`config.mk`:
```
export PLATFORM = ihp-sg13g2
export DESIGN_NAME = vault_work_scheduler
export DESIGN_NICKNAME = d
export VERILOG_FILES = /design/src/rtl/vault_work_scheduler.sv
export SDC_FILE = /design/constraint.sdc
export NUM_CORES = 2
export LEC_CHECK = 0
export ABC_AREA = 0
export BUFFER_PORTS_ARGS = -buffer_cell sg13g2_buf_2
export CAP_MARGIN = 30
export CORE_ASPECT_RATIO = 0.5
export CORE_UTILIZATION = 38
export DETAILED_ROUTE_END_ITERATION = 8
export HOLD_SLACK_MARGIN = 0.1
export PLACE_DENSITY = 0.67
export RECOVER_POWER = 100
export SYNTH_ARGS = -nofsm -noshare
export SYNTH_HDL_FRONTEND = slang
export SYNTH_SLANG_ARGS = --single-unit
```
`constraint.sdc`:
```
create_clock -name i_clk -period 3.79 [get_ports i_clk]
set_clock_uncertainty 0.2 [all_clocks]
set_input_delay 0.9475 -clock i_clk [delete_from_list [all_inputs] [get_ports i_clk]]
set_output_delay 0.9475 -clock i_clk [all_outputs]
set_load 0.01 [all_outputs]
```
`src/rtl/vault_work_scheduler.sv`:
```
// rtl/vault_work_scheduler.sv - round-robin nonce-chunk scheduler for a bank of SHA-256d cores
//
// Purpose: latches a work package, splits the 32-bit nonce space into chunks of
// 2^CHUNK_LOG2 nonces, and hands chunks round-robin to idle cores. Found nonces
// are funnelled into one result register with a valid/ready handshake. New
// work arriving while running flushes all cores before restarting.
//
// Ports:
//   i_clk, i_rst          clock, synchronous active-high reset
//   i_work_valid/o_work_ready/i_work_data   work package input handshake
//   o_core_work           latched work shared by all cores
//   o_core_start          one-hot start pulse; o_core_base is the chunk base nonce
//   o_core_flush          one-cycle abort pulse to all cores
//   i_core_busy           per-core busy, rises the cycle after start
//   i_core_found/i_core_nonce  per-core found pulse and nonce (core i at [32i+31:32i])
//   o_res_valid/i_res_ready/o_res_nonce     found-nonce output handshake
//   o_exhausted           whole nonce space issued for the current work
//   o_dropped_count       saturating count of lost found reports
module vault_work_scheduler #(
    parameter int N_CORES    = 4,
    parameter int CHUNK_LOG2 = 20,
    parameter int WORK_W     = 640
) (
    input  logic                   i_clk,
    input  logic                   i_rst,
    input  logic                   i_work_valid,
    output logic                   o_work_ready,
    input  logic [WORK_W-1:0]      i_work_data,
    output logic [WORK_W-1:0]      o_core_work,
    output logic [N_CORES-1:0]     o_core_start,
    output logic [31:0]            o_core_base,
    output logic                   o_core_flush,
    input  logic [N_CORES-1:0]     i_core_busy,
    input  logic [N_CORES-1:0]     i_core_found,
    input  logic [32*N_CORES-1:0]  i_core_nonce,
    output logic                   o_res_valid,
    input  logic                   i_res_ready,
    output logic [31:0]            o_res_nonce,
    output logic                   o_exhausted,
    output logic [15:0]            o_dropped_count
);

    localparam int                 PTR_W       = (N_CORES > 1) ? $clog2(N_CORES) : 1;
    localparam logic [31:0]        CHUNK_STEP  = 32'd1 << CHUNK_LOG2;
    localparam logic [32:0]        CHUNK_LIMIT = 33'd1 << (32 - CHUNK_LOG2);
    localparam logic [N_CORES-1:0] CORE_ONE    = N_CORES'(1);
    localparam logic [PTR_W-1:0]   PTR_LAST    = PTR_W'(N_CORES - 1);

    typedef enum logic [1:0] {
        S_IDLE  = 2'd0,
        S_RUN   = 2'd1,
        S_FLUSH = 2'd2
    } state_t;

    state_t               r_state;
    state_t               w_state_next;

    logic [WORK_W-1:0]    r_core_work;
    logic [WORK_W-1:0]    r_pend_work;
    logic                 r_pend_valid;
    logic [N_CORES-1:0]   r_core_start;
    logic [N_CORES-1:0]   r_holdoff;
    logic [31:0]          r_core_base;
    logic [31:0]          r_next_base;
    logic [32:0]          r_chunks;
    logic [PTR_W-1:0]     r_rr_ptr;
    logic                 r_core_flush;
    logic                 r_flush_done;
    logic                 r_exhausted;
    logic                 r_res_valid;
    logic [31:0]          r_res_nonce;
    logic [15:0]          r_dropped;

    logic                 w_work_accept;
    logic                 w_flush_exit;
    logic                 w_fresh_job;
    logic                 w_dispatch_ok;
    logic                 w_res_en;
    logic [PTR_W-1:0]     w_scan_base;
    logic [31:0]          w_base_now;
    logic [32:0]          w_chunks_now;
    logic [32:0]          w_chunks_inc;
    logic [N_CORES-1:0]   w_eligible;
    logic [PTR_W-1:0]     w_scan_idx;
    logic                 w_pick_ok;
    logic [PTR_W-1:0]     w_pick_idx;
    logic                 w_start;
    logic [N_CORES-1:0]   w_found_gated;
    logic                 w_any_found;
    logic [PTR_W-1:0]     w_win_idx;
    logic [31:0]          w_win_nonce;
    logic [4:0]           w_found_cnt;
    logic                 w_res_take;
    logic [4:0]           w_drop_n;
    logic [16:0]          w_drop_sum;

    assign o_work_ready    = ~i_rst & (r_state != S_FLUSH);
    assign o_core_work     = r_core_work;
    assign o_core_start    = r_core_start;
    assign o_core_base     = r_core_base;
    assign o_core_flush    = r_core_flush;
    assign o_res_valid     = r_res_valid;
    assign o_res_nonce     = r_res_nonce;
    assign o_exhausted     = r_exhausted;
    assign o_dropped_count = r_dropped;

    assign w_work_accept = i_work_valid & o_work_ready;
    // Leave FLUSH only once the flush pulse has been seen by the cores and they all went idle.
    assign w_flush_exit  = (r_state == S_FLUSH) & r_flush_done & r_pend_valid & (i_core_busy == '0);

    // State register
    always_ff @(posedge i_clk) begin
        if (i_rst) begin
            r_state <= S_IDLE;
        end else begin
            r_state <= w_state_next;
        end
    end

    // Next-state logic
    always_comb begin
        w_state_next = r_state;
        case (r_state)
            S_IDLE: begin
                if (w_work_accept) w_state_next = S_RUN;
            end
            S_RUN: begin
                if (w_work_accept) begin
                    w_state_next = S_FLUSH;
                end else if (r_exhausted && (i_core_busy == '0) && (r_holdoff == '0)) begin
                    w_state_next = S_IDLE;
                end
            end
            S_FLUSH: begin
                if (w_flush_exit) w_state_next = S_RUN;
            end
            default: w_state_next = S_IDLE;
        endcase
    end

    // Output/control decode. The IDLE accept and the FLUSH exit both dispatch
    // straight away from base 0 so the first start lands one cycle later.
    always_comb begin
        w_fresh_job   = 1'b0;
        w_dispatch_ok = 1'b0;
        w_res_en      = 1'b0;
        case (r_state)
            S_IDLE: begin
                w_dispatch_ok = w_work_accept;
                w_fresh_job   = 1'b1;
                w_res_en      = 1'b1;
            end
            S_RUN: begin
                w_dispatch_ok = ~w_work_accept & ~r_exhausted;
                w_res_en      = ~w_work_accept;
            end
            S_FLUSH: begin
                w_dispatch_ok = w_flush_exit;
                w_fresh_job   = 1'b1;
            end
            default: ;
        endcase
        w_scan_base  = (r_state == S_FLUSH) ? '0 : r_rr_ptr;
        w_base_now   = w_fresh_job ? 32'd0 : r_next_base;
        w_chunks_now = w_fresh_job ? 33'd0 : r_chunks;
        w_chunks_inc = w_chunks_now + 33'd1;
    end

    // Holdoff masks a core for the cycle its start is visible, before its busy rises.
    assign w_eligible = ~i_core_busy & ~r_holdoff;

    // Rotating priority scan; iterating from the far end lets the nearest hit win.
    always_comb begin
        w_pick_ok  = 1'b0;
        w_pick_idx = '0;
        w_scan_idx = '0;
        for (int k = N_CORES - 1; k >= 0; k--) begin
            w_scan_idx = PTR_W'((32'(w_scan_base) + 32'(k)) % 32'(N_CORES));
            if (w_eligible[w_scan_idx]) begin
                w_pick_ok  = 1'b1;
                w_pick_idx = w_scan_idx;
            end
        end
    end

    assign w_start = w_dispatch_ok & w_pick_ok;

    // Result arbitration: lowest index wins, every other report counts as dropped.
    assign w_found_gated = i_core_found & {N_CORES{w_res_en}};

    always_comb begin
        w_any_found = 1'b0;
        w_win_idx   = '0;
        w_found_cnt = '0;
        for (int k = N_CORES - 1; k >= 0; k--) begin
            if (w_found_gated[k]) begin
                w_any_found = 1'b1;
                w_win_idx   = PTR_W'(k);
            end
            w_found_cnt = w_found_cnt + 5'(w_found_gated[k]);
        end
        w_res_take = w_any_found & (~r_res_valid | i_res_ready);
        w_drop_n   = w_found_cnt - 5'(w_res_take);
        w_drop_sum = {1'b0, r_dropped} + 17'(w_drop_n);
    end

    assign w_win_nonce = i_core_nonce[32*w_win_idx +: 32];

    // Datapath registers
    always_ff @(posedge i_clk) begin
        if (i_rst) begin
            r_core_work  <= '0;
            r_pend_work  <= '0;
            r_pend_valid <= 1'b0;
            r_core_start <= '0;
            r_holdoff    <= '0;
            r_core_base  <= '0;
            r_next_base  <= '0;
            r_chunks     <= '0;
            r_rr_ptr     <= '0;
            r_core_flush <= 1'b0;
            r_flush_done <= 1'b0;
            r_exhausted  <= 1'b0;
            r_res_valid  <= 1'b0;
            r_res_nonce  <= '0;
            r_dropped    <= '0;
        end else begin
            r_core_start <= '0;
            r_holdoff    <= '0;
            r_core_flush <= 1'b0;
            if (r_core_flush) r_flush_done <= 1'b1;

            if ((r_state == S_IDLE) && w_work_accept) begin
                r_core_work <= i_work_data;
                r_next_base <= '0;
                r_chunks    <= '0;
                r_exhausted <= 1'b0;
            end

            if ((r_state == S_RUN) && w_work_accept) begin
                r_pend_work  <= i_work_data;
                r_pend_valid <= 1'b1;
                r_core_flush <= 1'b1;
                r_flush_done <= 1'b0;
            end

            if (w_flush_exit) begin
                r_core_work  <= r_pend_work;
                r_pend_valid <= 1'b0;
                r_flush_done <= 1'b0;
                r_next_base  <= '0;
                r_chunks     <= '0;
                r_exhausted  <= 1'b0;
                r_rr_ptr     <= '0;
            end

            if (w_start) begin
                r_core_start <= CORE_ONE << w_pick_idx;
                r_holdoff    <= CORE_ONE << w_pick_idx;
                r_core_base  <= w_base_now;
                // Wraps to 0 on the final chunk, together with the exhaustion flag.
                r_next_base  <= w_base_now + CHUNK_STEP;
                r_chunks     <= w_chunks_inc;
                r_exhausted  <= (w_chunks_inc == CHUNK_LIMIT);
                r_rr_ptr     <= (w_pick_idx == PTR_LAST) ? '0 : w_pick_idx + 1'b1;
            end

            if ((r_state == S_RUN) && w_work_accept) begin
                r_res_valid <= 1'b0;
            end else if (w_res_take) begin
                r_res_valid <= 1'b1;
                r_res_nonce <= w_win_nonce;
            end else if (r_res_valid && i_res_ready) begin
                r_res_valid <= 1'b0;
            end

            if (w_drop_n != '0) begin
                r_dropped <= w_drop_sum[16] ? 16'hFFFF : w_drop_sum[15:0];
            end
        end
    end

endmodule

```
==> flow_summary.yaml <==
cts:
  postCtsHoldBufs: 172
  cts_setup_buffers: 0
  cts_buffers: 221
  post_cts_resize_count: 0
  cts_root_buf: "buf_16"
  clkLatencyLatePin_ns: 0.41
  clock_sinks: 1438
  cts_tree: "done"
  cts.path.max_buffers: 4
  cts.clk_slew.worst_paths_ns: 0.03
  htreeDepth: 5
grt:
  grt_max_degree: 9
  track_usage_pct: 12.3
  grt_pass1_wl_um: 530000
  grt_pass1_vias: 64604
  antenna_found_initial: 28
  gr-total-overflow: 0
pwr:
  ir_drop_mv: 19.6
  p_sw_mw: 6.62
  p_per_area_nw_per_um2: 233
  switching_share_pct: 17.5
  power_leakage_nw: 11200
  seq_power_share_pct: 57.3
  pwr-share-comb_pct: 6.2
  pwr-share-clk_pct: 36.5
  internal_power_mw: 31.1
cells_and_area:
  final_layout_size_suffix_gt1_share_pct: 8.97
  nets: 12387
  n_fill_cell: 19459
  final-seq-area_um2: 70400
  fin_area_um2: 162000
  area_growth_pct: 29.1
  multi_input_area_um2: 48000
timing:
  timing.hold.ws_ns: 0.0939
  final_max_slew_viol_count: 0
  timing.fmax_ghz: 0.300
  relSlewSlack_pct: 72.0
  setup_viol: 0
  setup_tns_ns: 0
  period_minus_slack_ns: 3.33
  drv_fanout: 0
  tightest_slew_ns: 0.703
  fin_crit_sh_pct: 88.0
  rsz0062_at_grt: "false"
  hold_viol: 0
synthesis:
  yosysSeqAreaShare_pct: 56.0
  syn_avg_cell_area_um2: 15.7
  synthCells: 8006
  ys_dominant_reg_cell: "dfrbpq_1"
  yosysUniqueCellTypes: 39
  syn_area_um2: 126000
  yosys_register_bits: 1438
  synth_warnings: 1
critical_path:
  path_common_cell: "buf_1"
  cp_data_required_time_ns: 3.87
  critPathMaxFanout: 8
  critical_path_class: "primary input to flip-flop"
  critPathMaxStageDelay_ns: 0.63
  critPathLaunchType: "primary input"
  path_cells: "buf_1 -> nand3b_1 -> nand2_1 -> nor3_1 -> buf_1 -> buf_1 -> mux4_1 -> nand2_1 -> a21oi_1"
  cp_slowest_cell: "nor3_1"
  end_kind: "flip-flop"
  worst_ep_arrival_time_ns: 3.42
placement:
  dpl.hpwl_um: 315000
  gp_congestion: 0.554
  io_buffers: 1507
  dpl_cell_area_um2: 150000
floorplanning:
  start_util_pct: 38.2
  core_um2: 329000
  row_count: 107
  io_pins: 1508
  dieArea_um2: 375000
  nWellTaps: 0
  die_h_um: 442
  chipWidth_um: 849
drt:
  wl_um: 376000
  wl_per_cell_um: 32.3
  remaining_drc_errors: 0
  drt_iter0_markers: 5316
  drtAntennaViolNets: 0
  dr_total_vias: 67323
  drtPass1Iterations: 5
  via_per_inst: 5.78
worst_hold_path:
  min_path_type: "flip-flop to flip-flop"
status:
  status: "complete, no violations"
run:
  maxCapViolCount: 0
-- cell families after synthesis --
| logic type | after synthesis | share of synthesized area (%) |
|---|---|---|
| AND/OR/NAND/NOR | 3600 | 21.3 |
| flip-flops | 1438 | 56.0 |
| XOR/XNOR | 23 | 0.266 |
| multiplexers | 39 | 1.07 |
| buffers and inverters | 765 | 5.78 |
| AO/OA/AOI/OAI | 2140 | 15.6 |
| other | 1 | 0.00577 |
-- state kept, by name, summed over array words and instances, names as in the netlist --
| name | count |
|---|---|
| o_core_work | 640 |
| r_pend_work | 640 |
| r_chunks | 33 |
| o_core_base | 32 |
| o_res_nonce | 32 |
| r_next_base | 32 |
| o_dropped_count | 16 |
| r_holdoff | 4 |
| r_rr_ptr | 2 |
| r_state | 2 |
| o_core_flush | 1 |
| o_exhausted | 1 |
| o_res_valid | 1 |
| r_flush_done | 1 |
| r_pend_valid | 1 |
-- power by group through the flow --
stage,clock [mW],sequential (mW),combinational [mW]
after floorplan,0,21.7,1.16
after global placement,0,21.8,2.29
after detailed placement,0,21.8,2.32
after CTS,13.8,21.6,2.40
after global routing,14.4,21.7,2.60
final,13.8,21.6,2.36
-- path summary, 6_finish.rpt --
| check | startpoint | slack (ns) | endpoint | depth (start not counted) |
|---|---|---|---|---|
| min | r_pend_work[638]$_SDFFE_PP0P_ | 0.09 | r_pend_work[638]$_SDFFE_PP0P_ | 2 |
| min reg2reg | r_pend_work[638]$_SDFFE_PP0P_ | 0.09 | r_pend_work[638]$_SDFFE_PP0P_ | 2 |
| max | i_work_valid | 0.46 | o_res_nonce[1]$_SDFFE_PP0P_ | 9 |
| max reg2reg | r_state[0]$_SDFFE_PP0P_ | 0.79 | o_res_nonce[1]$_SDFFE_PP0P_ | 8 |
-- layout make-up --
type,count,share of cell area (%)
tie,1438,6.43
clock buffer,233,6.51
inverter,20,0.0682
multi-input combinational,5802,29.6
clock inverter,1,0.00447
antenna,25,0.0838
sequential,1438,43.4
timing repair buffer,2686,13.9
-- worst max-delay path: cells and delay by family --
kind / cells / cell delay, ns
AO/OA/AOI/OAI: 1 / 0.07
buffers and inverters: 3 / 0.93
multiplexers: 1 / 0.33
AND/OR/NAND/NOR: 4 / 1.14
-- metal layers --
layer / GRT usage, % / wire length, um
Metal4: 1.23 / 26200
Metal5: 0.348 / 819
Metal3: 17.6 / 150000
Metal2: 31.2 / 199000
-- per-stage QoR --
stage / instances / worst slack [ns] / util, % / power [mW]
after floorplan: 9443 / 1.13 / - / 22.9
after global placement: 11211 / 0.602 / 45.8 / 24.1
after detailed placement: 11212 / 0.441 / 45.8 / 24.1
after CTS: 11618 / 0.898 / 49.8 / 37.9
after global routing: 11642 / 0.471 / 49.3 / 38.7
final: 11643 / 0.456 / 49.3 / 37.7
-- synthesized netlist by cell type, types with 6 or more instances --
library cell | n | share of area (%)
dfrbpq_1 | 1438 | 56
buf_4 | 75 | 0.87
buf_1 | 332 | 1.9
mux2_1 | 7 | 0.10
buf_2 | 305 | 2.2
inv_1 | 19 | 0.082
nand3b_1 | 7 | 0.071
nand4_1 | 16 | 0.14
nand2_1 | 2708 | 16
or2_1 | 13 | 0.094
xor2_1 | 10 | 0.12
nor2b_1 | 6 | 0.043
nor2_1 | 687 | 4.0
nand3_1 | 62 | 0.45
buf_8 | 28 | 0.53
xnor2_1 | 13 | 0.15
and4_1 | 11 | 0.13
mux4_1 | 32 | 0.97
a221oi_1 | 13 | 0.15
and2_1 | 35 | 0.25
and3_1 | 7 | 0.071
a21oi_1 | 1391 | 10
nor4_1 | 6 | 0.052
a22oi_1 | 6 | 0.052
o21ai_1 | 710 | 5.1
a21o_1 | 20 | 0.20
nand2b_1 | 7 | 0.051
nor3_1 | 16 | 0.12
-- placed cells by master (no fill, tap or decap), drive strengths merged --
cell            n
buf          2747
nand2        2712
dfrbpq       1438
tiehi        1438
a21oi        1391
o21ai         710
nor2          687
dlygate4sd3   172
nand3          62
and2           36
mux4           32
antennanp      25
inv            21
a21o           20
nor3           20
nand4          16
or2            13
a221oi         13
xnor2          13
and4           11
nor4           11
xor2           10
nand2b          7
nand3b          7
mux2            7
and3            7
nor2b           7
a22oi           6
or4             2
or3             2
Note: power is estimated with default switching activity, not from simulation.
